File: src/rtl/irq_pending_collector_if.sv
// Bus bundle for the interrupt pending collector: request/mask/ack inputs
// and the registered pending/irq/grant/merged-count outputs.
interface irq_pending_collector_if #(
   parameter int N     = 4,
   parameter int CNT_W = 8
);
   localparam int IDW = (N > 1) ? $clog2(N) : 1;

   logic [N-1:0]     req;
   logic [N-1:0]     mask;
   logic             ack;
   logic [IDW-1:0]   ack_id;
   logic [N-1:0]     pending;
   logic             irq;
   logic [IDW-1:0]   grant_id;
   logic             grant_vld;
   logic [CNT_W-1:0] merged;

   modport master (
      output req, mask, ack, ack_id,
      input  pending, irq, grant_id, grant_vld, merged
   );

   modport slave (
      input  req, mask, ack, ack_id,
      output pending, irq, grant_id, grant_vld, merged
   );
endinterface

File: src/rtl/irq_pending_collector.sv
// Captures rising edges on N request lines as sticky pending bits, raises a
// registered irq with the lowest enabled pending index, and counts merged events.
module irq_pending_collector #(
   parameter int N     = 4,
   parameter int CNT_W = 8
) (
   input logic                    clk,
   input logic                    rst,
   irq_pending_collector_if.slave bus
);
   localparam int IDW  = (N > 1) ? $clog2(N) : 1;
   localparam int INCW = $clog2(N + 1);
   localparam int SUMW = ((CNT_W > INCW) ? CNT_W : INCW) + 1;
   localparam logic [CNT_W-1:0] CNT_MAX = '1;

   logic [N-1:0]     r_reqQ;
   logic [N-1:0]     r_pending;
   logic             r_irq;
   logic             r_grantVld;
   logic [IDW-1:0]   r_grantId;
   logic [CNT_W-1:0] r_merged;

   logic [N-1:0]     w_edge;
   logic [N-1:0]     w_clr;
   logic [N-1:0]     w_merge;
   logic [N-1:0]     w_pendingNext;
   logic [N-1:0]     w_active;
   logic             w_any;
   logic [IDW-1:0]   w_lowId;
   logic [INCW-1:0]  w_mergeInc;
   logic [SUMW-1:0]  w_sum;
   logic [CNT_W-1:0] w_mergedNext;

   assign w_edge = bus.req & ~r_reqQ;

   // Ids that do not name a real line (possible when N is not a power of two) match nothing
   always_comb begin
      w_clr = '0;
      if (bus.ack) begin
         for (int i = 0; i < N; i++) begin
            if (bus.ack_id == IDW'(i)) begin
               w_clr[i] = 1'b1;
            end
         end
      end
   end

   // A new edge beats a same-cycle ack so no event is ever lost
   assign w_pendingNext = w_edge | (r_pending & ~w_clr);
   assign w_merge       = w_edge & r_pending & ~w_clr;

   always_comb begin
      w_mergeInc = '0;
      for (int i = 0; i < N; i++) begin
         w_mergeInc = w_mergeInc + INCW'(w_merge[i]);
      end
   end

   assign w_sum        = SUMW'(r_merged) + SUMW'(w_mergeInc);
   assign w_mergedNext = (w_sum > SUMW'(CNT_MAX)) ? CNT_MAX : w_sum[CNT_W-1:0];

   assign w_active = r_pending & bus.mask;
   assign w_any    = |w_active;

   always_comb begin
      w_lowId = '0;
      for (int i = N - 1; i >= 0; i--) begin
         if (w_active[i]) begin
            w_lowId = IDW'(i);
         end
      end
   end

   // Edge history resets to all ones so lines already high at release are not events
   always_ff @(posedge clk) begin
      if (rst) begin
         r_reqQ     <= '1;
         r_pending  <= '0;
         r_irq      <= 1'b0;
         r_grantVld <= 1'b0;
         r_grantId  <= '0;
         r_merged   <= '0;
      end else begin
         r_reqQ     <= bus.req;
         r_pending  <= w_pendingNext;
         r_irq      <= w_any;
         r_grantVld <= w_any;
         r_grantId  <= w_lowId;
         r_merged   <= w_mergedNext;
      end
   end

   assign bus.pending   = r_pending;
   assign bus.irq       = r_irq;
   assign bus.grant_vld = r_grantVld;
   assign bus.grant_id  = r_grantId;
   assign bus.merged    = r_merged;

   a_vldMatchesIrq : assert property (@(posedge clk) r_grantVld == r_irq);
   a_mergedMonotonic : assert property (@(posedge clk) disable iff (rst)
      1'b1 |=> (r_merged >= $past(r_merged)));
endmodule

File: src/flat_wrapper.sv
// flat-port wrapper written by rule: the top's interface ports become plain ports
module irq_pending_collector_flat 
#(
   parameter int N     = 4,
   parameter int CNT_W = 8
)
  (clk, rst, bus_req, bus_mask, bus_ack, bus_ack_id, bus_pending, bus_irq, bus_grant_id, bus_grant_vld, bus_merged);
  irq_pending_collector_if #(.N(N), .CNT_W(CNT_W)) bus_i ();
  input logic clk;
  input logic rst;
  input wire logic [$bits(bus_i.req)-1:0] bus_req;
  input wire logic [$bits(bus_i.mask)-1:0] bus_mask;
  input wire logic [$bits(bus_i.ack)-1:0] bus_ack;
  input wire logic [$bits(bus_i.ack_id)-1:0] bus_ack_id;
  output wire logic [$bits(bus_i.pending)-1:0] bus_pending;
  output wire logic [$bits(bus_i.irq)-1:0] bus_irq;
  output wire logic [$bits(bus_i.grant_id)-1:0] bus_grant_id;
  output wire logic [$bits(bus_i.grant_vld)-1:0] bus_grant_vld;
  output wire logic [$bits(bus_i.merged)-1:0] bus_merged;
  assign bus_i.req = bus_req;
  assign bus_i.mask = bus_mask;
  assign bus_i.ack = bus_ack;
  assign bus_i.ack_id = bus_ack_id;
  assign bus_pending = bus_i.pending;
  assign bus_irq = bus_i.irq;
  assign bus_grant_id = bus_i.grant_id;
  assign bus_grant_vld = bus_i.grant_vld;
  assign bus_merged = bus_i.merged;
  irq_pending_collector #(.N(N), .CNT_W(CNT_W)) u_core (.clk(clk), .rst(rst), .bus(bus_i));
endmodule
File: config.mk
export PLATFORM = ihp-sg13g2
export DESIGN_NAME = irq_pending_collector_flat
export DESIGN_NICKNAME = d
export VERILOG_FILES = /design/src/rtl/irq_pending_collector_if.sv /design/src/rtl/irq_pending_collector.sv /design/src/flat_wrapper.sv
export SDC_FILE = /design/constraint.sdc
export NUM_CORES = 1
export LEC_CHECK = 0
export ABC_AREA = 1
export CAP_MARGIN = 30
export CORE_AREA = 25 25 88 91
export DETAILED_ROUTE_END_ITERATION = 16
export DIE_AREA = 0 0 113 116
export DONT_BUFFER_PORTS = 1
export PLACE_DENSITY = 0.74
export SYNTH_ARGS = -nofsm -noshare
export SYNTH_HDL_FRONTEND = slang
export SYNTH_SLANG_ARGS = --single-unit
File: constraint.sdc
create_clock -name clk -period 1.8 [get_ports clk]
set_clock_uncertainty 0.05 [all_clocks]
set_input_delay 0.09 -clock clk [delete_from_list [all_inputs] [get_ports clk]]
set_output_delay 0.09 -clock clk [all_outputs]
set_load 0.01 [all_outputs]
==> results of run 1 <==
[routing by layer]
layer	GRT usage	routed length, um	vias up
Metal5	0	0	-
Metal3	0.05039	1295	28
Metal2	0.1125	2161	391
Metal4	0	149	0
Metal1	-	-	463
[where the power goes]
part           switching [uW]  internal [uW]  total [uW]
combinational            24.4           20.8        45.2
clock                    86.3           56.8         143
sequential               6.04            576         582
total                     117            654         771
[through the flow]
step                        util  hold WS, ps  instance area (um2)
after floorplan                -        92.72                 1972
after global placement    0.4937        101.0                 1980
after detailed placement  0.4937        103.5                 1980
after CTS                 0.5425        15.94                 2175
after global routing      0.5597        2.824                 2244
final                     0.5597        13.72                 2244
[path summary, 6_finish.rpt]
| kind | from | to | slack, ps | cells after the start |
|---|---|---|---|---|
| max | u_core.r_reqQ[1] | u_core.bus.merged[5] | 20 | 14 |
| min | rst | u_core.r_reqQ[1] | 10 | 2 |
| max reg2reg | u_core.r_reqQ[1] | u_core.bus.merged[5] | 20 | 14 |
| min reg2reg | u_core.r_reqQ[3] | u_core.bus.pending[3] | 290 | 3 |
[state kept, by name, summed over array words and instances, names as in the netlist]
name	count
u_core.bus.irq	1
u_core.bus.pending	4
u_core.bus.merged	8
u_core.r_reqQ	4
u_core.bus.grant_id	2
[layout by cell type (no fill, tap or decap), types with 3 or more instances in the layout]
| cell | Yosys | layout |
|---|---|---|
| buf_2 | 0 | 7 |
| nand2b_1 | 7 | 7 |
| nand2_1 | 19 | 18 |
| a21oi_1 | 13 | 10 |
| dlygate4sd3_1 | 0 | 8 |
| inv_1 | 16 | 17 |
| tiehi | 1 | 19 |
| buf_1 | 2 | 9 |
| nand3_1 | 7 | 7 |
| a21oi_2 | 1 | 4 |
| nor2_1 | 5 | 5 |
| nand4_1 | 3 | 3 |
| dfrbpq_1 | 19 | 18 |
| nor2_2 | 3 | 3 |
| nand2_2 | 2 | 3 |
| xnor2_1 | 7 | 7 |
[what timing repair did]
action	in CTS	in global routing
hold endpoints to repair	18	0
gates resized for setup	0	7
setup buffers	2	4
hold buffers	8	0
endpoints found under the setup margin	6	8
pin swaps	1	6
[cell type report]
type                    instances  area [um2]  area share
tie cells                      19       137.9     0.06144
flip-flops and latches         19       932.6      0.4155
repair buffers                 19       214.1     0.09539
clock buffers                   5       45.36     0.02021
multi-input cells              81       807.4      0.3597
clock inverters                 1       5.443    0.002425
inverters                      18       101.6     0.04527
[worst reg2reg max path, stage by stage, from the launching register on]
cell,delay (ps)
dfrbpq_1,180
nand2b_2,120
nand3b_1,170
nand2_2,60
nand2_2,60
xnor2_1,110
xnor2_1,150
nor2_2,100
a21oi_2,80
nor2b_2,70
nor2b_2,50
nor3_2,100
nand4_1,120
buf_2,150
a21oi_1,80
[cells by family after synthesis]
group           Yosys count  share of synthesized area
compound gates           17                    0.08767
xor+xnor                  8                    0.06306
buf+inv                  20                    0.06306
flops                    19                     0.5054
other cells               1                   0.003941
simple gates             56                     0.2769
==> key figures, run 1 <==
Outcome
  • Result of the run: finished, final reports clean

Logic synthesis
  • Combined area of all synthesized cells: about 1800 um2
  • Yosys top cell by area: dfrbpq_1
  • Syn avg cell area: about 15 um2
  • Count of state elements after synthesis: 19
  • Sequential area share after synthesis: 0.5054
  • Share of Yosys cell area claimed by the top area cell type: 0.5054
  • Main flop type after synthesis: dfrbpq_1
  • Main area contributors after synthesis: dfrbpq_1, nand2_1, a21oi_1
  • Instance count of the mapped netlist: between 100 and 150
  • Warning count from the yosys run: 1
  • Post-synth top cells: dfrbpq_1, nand2_1, inv_1
  • Post-synthesis cell type count: 24

GRT
  • Largest net degree at the start of global routing: 15
  • Antenna violations before repair: 0
  • Leftover overflow at the end of global routing: 0
  • Wire length of the first global-routing pass: roughly 5500 um
  • Global Route Usage Sum: 0.03914
  • Via count of the first global-routing pass: 850

Pwr
  • Static leakage: 0.1184 uW
  • Worst VDD drop: roughly 2300 uV
  • Power per unit of standard cell area: approximately 340 nW/um2
  • Power Total: between 700 and 800 uW

Floorplanning
  • Die outline area: 13110 um2
  • Placeable Area: ~4000 um2
  • Initial cell density of the core: 0.4593
  • Inserted tap cell count: 0
  • Ports placed on the boundary: 29
  • Rows: 17
  • Die extent in x: between 100 and 150 um
  • Die Ht: around 120 um

Routing
  • Number of routed nets with antenna violations: 0
  • Drt first-iter violations: 57
  • Number of remaining DRC errors: 0
  • Routed WL per cell: between 20 and 25 um
  • Count of vias placed by the detailed router: between 800 and 900
  • Average via count per standard cell: ~5.4
  • Drt first pass iters: 4
  • Routed wire length: 3606 um

Setup path
  • Element type at the critical path end: flop
  • Startpoint class of the critical path: flop
  • Biggest fanout along the worst timing path: 6
  • Worst EP arrival: 1780 ps
  • Sequence of cells on the critical path: nand2b_2, nand3b_1, nand2_2, nand2_2, xnor2_1, xnor2_1, nor2_2, a21oi_2, nor2b_2, nor2b_2, nor3_2, nand4_1, buf_2, a21oi_1
  • Critical path buffer and inverter count: 1
  • Data required time of the worst path: about 1800 ps
  • Crit Path Class: flop to flop
  • CP max stage cell: dfrbpq_1
  • Critical path's largest stage delay: 180 ps
  • Cell class contributing the biggest share of worst-path delay: simple AND/OR/NAND/NOR gates

Timing
  • Transition time of the tightest slew-check pin: roughly 190 ps
  • Final critical delay including setup and external delays: between 1500 and 2000 ps
  • Peak Freq: approximately 560 MHz
  • Min setup slack post-route: about 21 ps
  • Setup repair after global routing missed its margin: true
  • Pins over their slew limit: 0
  • Final setup violation count: 0
  • Slew headroom: 0.9240
  • Pins over their fanout limit: 0
  • Setup_tns: 0 ps
  • Final worst-path cycle share: 0.9885
  • Hold Fails Final Rpt: 0

Placement
  • Count of input and output buffers: 0
  • Worst-case setup slack after placement: ~21 ps
  • Dpl cells: 140
  • Final estimated routing congestion in global placement: just under 0.5
  • Sum of net half-perimeters after detailed placement: around 2700 um

Clocking
  • Cell at the root of the clock tree: buf_2
  • Clock buffers created by TritonCTS: 5
  • CTS tree: built
  • Sink count of the clock tree: 19
  • Clock Latency Late Sink: 190 ps
  • Clock transition at path regs: 60 ps
  • Deepest level of the CTS H-tree: 2
  • CTS Buffer Depth: 2

Run
  • Max-cap viol count: 0

Final layout
  • Number of inserted filler cells in the final layout: between 200 and 250
  • Share of final-layout standard cells stronger than drive strength 1: 0.1543
  • Net total in the final layout: 176
  • Count of placed standard cells in the final layout, fillers left out: roughly 160
  • Layout overhead on the synthesized area: 21.87%
  • Ant diodes: 0

Worst hold path
  • Hold crit path type: primary input to flop
(Power assumes the default switching activity.)
==> run 2: changes to the inputs <==
Settings changed: CELL_PAD_IN_SITES_DETAIL_PLACEMENT from default to 2, CELL_PAD_IN_SITES_GLOBAL_PLACEMENT from default to 2, CORE_AREA 25 25 88 91 to default, CORE_ASPECT_RATIO from default to 0.6, CORE_MARGIN from default to 25, CORE_UTILIZATION from default to 26, DIE_AREA 0 0 113 116 to default, PLACE_DENSITY 0.74 to 0.67.
==> run 2 against run 1 <==
Compared with the run above: sequential share of layout area down 2.3 points; clock-buffer cell count unchanged; worst hold slack improved by 12 ps; register-to-register slack improved by 30 ps; non-clock buffer count is 7 higher; setup slack gained 26 ps; highest routed layer unchanged; sequential power barely moved; critical endpoint unchanged.
==> key figures, run 2 (synthesis gave the netlist of run 1 again) <==
Routing
  • Routed wire length on Metal3: roughly 2100 um
  • Number of routed nets with antenna violations: 0
  • Count of vias placed by the detailed router: roughly 890
  • Routed WL per cell: about 27 um
  • Number of remaining DRC errors: 0
  • Average via count per standard cell: 5.272
  • Drt first pass iters: 4
  • Drt first-iter violations: 46
  • Routed wire length: 4600 um
  • Wire length on Metal4: about 56 um
  • Metal2 routed wirelength after detailed routing: around 2400 um

Worst hold path
  • Hold crit path type: primary input to flop
  • Hold Crit Depth: 2
  • Worst hold endpoint: u_core.r_reqQ[1]
  • Worst min-delay path startpoint: rst

Timing
  • Hold Fails Final Rpt: 0
  • Pins over their fanout limit: 0
  • Slew headroom: 0.9023
  • Final critical delay including setup and external delays: between 1500 and 2000 ps
  • Final worst-path cycle share: 0.9740
  • Hold slack: about 25 ps
  • Setup repair after global routing missed its margin: true
  • Min setup slack post-route: between 40 and 50 ps
  • Pins over their slew limit: 0
  • Final setup violation count: 0
  • Transition time of the tightest slew-check pin: roughly 240 ps
  • Peak Freq: 570.4 MHz

Floorplanning
  • Ports placed on the boundary: 29
  • Die Ht: between 100 and 150 um
  • Rows: 16
  • Initial cell density of the core: 0.2819
  • Placeable Area: between 6000 and 7000 um2
  • Die extent in x: 158.7 um
  • Inserted tap cell count: 0
  • Die outline area: between 15000 and 20000 um2

Pwr
  • Worst VDD drop: 2977 uV
  • Static leakage: approximately 0.27 uW
  • Power per unit of standard cell area: between 300 and 400 nW/um2

Final layout
  • Count of placed standard cells in the final layout, fillers left out: about 170
  • Max reg flops: 8
  • Ant diodes: 0
  • Commonest non-fill, non-tap cell in the layout: tiehi
  • Net total in the final layout: about 180
  • Final core occ: 0.3639
  • Final standard cell area without fillers: 2377 um2
  • Most frequent cells in the layout: tiehi, nand2_1, dfrbpq_1, inv_1
  • Share of final-layout standard cells stronger than drive strength 1: 0.1834
  • Layout overhead on the synthesized area: 29.06%

Setup path
  • Worst reg2reg path depth: 14
  • Worst EP arrival: ~1800 ps
  • Biggest fanout along the worst timing path: 6
  • Crit Path Class: flop to flop
  • RR Startpoint: u_core.r_reqQ[1]
  • Startpoint class of the critical path: flop
  • Critical Path Start: u_core.r_reqQ[1]
  • Data required time of the worst path: approximately 1800 ps
  • Terminus of the critical flop-to-flop path: u_core.bus.merged[5]
  • Reg-to-reg slack, setup: roughly 47 ps
  • Element type at the critical path end: flop

Clocking
  • Sink count of the clock tree: 19
  • Clock buffers created by TritonCTS: 5
  • CTS tree: built
  • Deepest level of the CTS H-tree: 2
  • Clock Latency Late Sink: 190 ps
  • CTS Buffer Depth: 2
  • Cell at the root of the clock tree: buf_4
  • Clock transition at path regs: around 40 ps

GRT
  • Antenna violations before repair: 0
  • Global Route Usage Sum: 0.03522
  • Largest net degree at the start of global routing: 9
  • Via count of the first global-routing pass: 952
  • Leftover overflow at the end of global routing: 0
  • Wire length of the first global-routing pass: about 6800 um

Run
  • Max-cap viol count: 0

Placement
  • Count of input and output buffers: 0
  • Dpl cells: ~140
  • Final estimated routing congestion in global placement: about 0.47
  • Post-detailed-placement cell area: about 2000 um2
  • Sum of net half-perimeters after detailed placement: ~3500 um
  • Worst-case setup slack after placement: ~16 ps

Outcome
  • Result of the run: finished, final reports clean
run 2: cell types whose count changed in the layout (fill, tap and decap cells not counted):
cell | before | now
buf_4 | 0 | 6
buf_2 | 7 | 3
dlygate4sd3_1 | 8 | 11
a21oi_1 | 10 | 8
a21oi_2 | 4 | 6
buf_1 | 9 | 11
nor2_1 | 5 | 3
nor2_2 | 3 | 5
run 2: timing repair:
item                                    in CTS  in global routing
gates resized for setup                      1                 11
hold buffers                                11                  0
setup buffers                                0                  9
endpoints found under the setup margin       3                  8
pin swaps                                    0                 10
hold endpoints to repair                    18                  0
run 2: power breakdown:
group / total [uW] / internal, uW / switching (uW)
sequential: 583 / 578 / 5.28
clock: 208 / 104 / 103
combinational: 50.6 / 24.4 / 26.2
total: 842 / 706 / 135
run 2: final cells by class:
class / count / area [um2]
clock buffers: 5 / 72.58
clock inverters: 1 / 5.443
fillers: 453 / 4155
inverters: 18 / 101.6
multi-input cells: 81 / 825.6
flip-flops and latches: 19 / 932.6
tie cells: 19 / 137.9
repair buffers: 26 / 301.2
run 2: stage by stage:
| step | power (uW) | TNS, ps |
|---|---|---|
| floorplan | 614.9 | 0 |
| global placement | 621.1 | 0 |
| detailed placement | 623.3 | 0 |
| CTS | 846.8 | 0 |
| global route | 876.0 | -726.0 |
| finish | 841.6 | 0 |
run 2: worst max path at each step:
stage / cells past startpoint / slack (ps) / endpoint
finish: 14 / 50 / u_core.bus.merged[5]
global route: 16 / -100 / u_core.bus.merged[3]
CTS: 16 / 0.8 / u_core.bus.merged[3]
detailed placement: 17 / 20 / u_core.bus.merged[6]
global placement: 14 / 110 / u_core.bus.merged[0]
floorplan: 13 / 170 / u_core.bus.merged[0]
run 2: critical path, stage by stage, from the launching register on:
cell      delay, ps
dfrbpq_1        170
nand2b_2        120
nand3b_1        150
nand2_1          80
nand2_2          70
xnor2_1         110
xnor2_1         140
nor2_2          100
a21oi_2          80
nor2b_2          60
nor2b_2          50
nor3_2          130
nand4_1         120
buf_4           130
a21oi_1          70
run 2: layer usage:
layer   global-route usage  share of wire  vias up
Metal1                   -              -      479
Metal2             0.08681           0.53      404
Metal3             0.05823           0.46        8
Metal4                   0          0.012        0
Metal5                   0              0        -
==> run 3: changes to the inputs <==
Settings changed: HOLD_SLACK_MARGIN from default to 0.1.
==> run 3 against run 2 <==
Compared with the run above: flip-flop and latch count stayed put; setup slack worse by 8.8 ps; sequential share of layout area is 0.96 points lower; register-to-register slack hardly changed; sequential power hardly changed; die area stayed put; routed wire length is 0.91% higher; cell area is 2.5% higher; clock-buffer cell count stayed put; utilization is 0.92 points higher; via count is 1.9% higher; critical path type unchanged; largest cell class unchanged.
==> key figures, run 3 (synthesis gave the netlist of run 1 again) <==
Outcome
  • Result of the run: finished, final reports clean

Floorplanning
  • Initial cell density of the core: 0.2819
  • Rows: 16
  • Ports placed on the boundary: 29
  • Placeable Area: about 6500 um2
  • Die extent in x: roughly 160 um
  • Inserted tap cell count: 0
  • Die Ht: between 100 and 150 um
  • Die outline area: ~18000 um2

GRT
  • Via count of the first global-routing pass: 950
  • Global Route Usage Sum: 0.03533
  • Antenna violations before repair: 0
  • Largest net degree at the start of global routing: 10
  • Leftover overflow at the end of global routing: 0
  • Wire length of the first global-routing pass: 6868 um

Routing
  • Routed WL per cell: roughly 27 um
  • Count of vias placed by the detailed router: 908
  • Number of routed nets with antenna violations: 0
  • Routed wire length: between 4000 and 5000 um
  • Average via count per standard cell: 5.249
  • Number of remaining DRC errors: 0
  • Drt first-iter violations: 36
  • Drt first pass iters: 2

Setup path
  • Sequence of cells on the critical path: nand2b_2, nand3b_1, nand2_1, nand2_2, xnor2_1, xnor2_1, nor2_2, a21oi_2, nor2b_2, nor2b_2, nor3_2, nand4_1, buf_4, a21oi_1
  • Crit Path Class: flop to flop
  • Startpoint class of the critical path: flop
  • Critical path's largest stage delay: approximately 170 ps
  • CP max stage cell: dfrbpq_1
  • Worst EP arrival: between 1500 and 2000 ps
  • Data required time of the worst path: ~1800 ps
  • Element type at the critical path end: flop
  • Biggest fanout along the worst timing path: 6

Placement
  • Sum of net half-perimeters after detailed placement: roughly 3500 um
  • Count of input and output buffers: 0
  • Worst-case setup slack after placement: between 15 and 20 ps
  • Final estimated routing congestion in global placement: roughly 0.47

Pwr
  • Power Total: around 850 uW
  • Worst VDD drop: approximately 4900 uV
  • Power per unit of standard cell area: 346.8 nW/um2
  • Static leakage: approximately 0.26 uW

Timing
  • Hold slack: 248.1 ps
  • Final worst-path cycle share: 0.9789
  • Pins over their fanout limit: 0
  • Final critical delay including setup and external delays: approximately 1800 ps
  • Slew headroom: 0.9132
  • Hold Fails Final Rpt: 0
  • Final setup violation count: 0
  • Transition time of the tightest slew-check pin: 217.7 ps
  • Setup repair after global routing missed its margin: true
  • Peak Freq: roughly 570 MHz
  • Pins over their slew limit: 0
  • Min setup slack post-route: roughly 38 ps

Final layout
  • Final core occ: 0.3731
  • Most frequent cells in the layout: tiehi, nand2_1, dfrbpq_1, inv_1, dlygate4sd3_1
  • Storage cell area: 932.6 um2
  • Commonest non-fill, non-tap cell in the layout: tiehi
  • Layout overhead on the synthesized area: 32.32%
  • Share of final-layout standard cells stronger than drive strength 1: 0.1850
  • Ant diodes: 0
  • Max reg flops: 8
  • Net total in the final layout: between 150 and 200
  • Number of inserted filler cells in the final layout: ~450
  • Area of combinational cells with multiple inputs: just over 800 um2

Clocking
  • Clock buffers created by TritonCTS: 5
  • Cell at the root of the clock tree: buf_4
  • Sink count of the clock tree: 19
  • Deepest level of the CTS H-tree: 2
  • Clock transition at path regs: ~40 ps
  • CTS tree: built
  • CTS Buffer Depth: 2
  • Clock Latency Late Sink: around 190 ps

Worst hold path
  • Hold crit path type: primary input to flop

Run
  • Max-cap viol count: 0
[run 3: worst max-delay path, delay by kind of cell, from the launching register on]
kind | cells | cell delay (ps)
AOI/OAI and AO/OA | 2 | 150
xor gates and xnor gates | 2 | 250
buffers and inverters | 1 | 130
DFF | 1 | 170
and+or+nand+nor | 9 | 890
[run 3: through the flow]
| stage | cells | TNS [ps] | area, um2 |
|---|---|---|---|
| CTS | 163 | 0 | 2310 |
| global placement | 143 | 0 | 2001 |
| finish | 173 | 0 | 2437 |
| detailed placement | 143 | 0 | 2001 |
| global route | 173 | -777.1 | 2437 |
| floorplan | 139 | 0 | 1972 |
[run 3: what timing repair did]
item                                    CTS  global route
pin swaps                                 0            10
hold buffers                             14             0
resized for setup                         1            12
setup buffers                             0             9
endpoints found under the setup margin    3             8
endpoints found under the hold margin    19             0
[run 3: layout make-up]
| type | count | share of cell area |
|---|---|---|
| tie cells | 19 | 0.05659 |
| clock inverters | 1 | 0.002234 |
| inverters | 18 | 0.04170 |
| multi-input cells | 81 | 0.3403 |
| flip-flops and latches | 19 | 0.3827 |
| repair buffers | 30 | 0.1467 |
| clock buffers | 5 | 0.02978 |
[run 3: path summary, 6_finish.rpt]
| check | from | end | slack (ps) | cells after the start |
|---|---|---|---|---|
| max | u_core.r_reqQ[1] | u_core.bus.merged[5] | 40 | 14 |
| min | bus_req[2] | u_core.bus.merged[0] | 250 | 5 |
| max reg2reg | u_core.r_reqQ[1] | u_core.bus.merged[5] | 40 | 14 |
| min reg2reg | u_core.bus.merged[7] | u_core.bus.merged[7] | 330 | 2 |
[run 3: layer usage]
layer	routed length, um	GRT usage	vias up
Metal1	-	-	486
Metal2	2458	0.08759	418
Metal3	2162	0.05804	4
Metal5	0	0	-
Metal4	20	0	0
[run 3: power breakdown]
group          switching [uW]  internal (uW)
Combinational            27.1           27.8
Sequential               5.26            578
Clock                     102            104
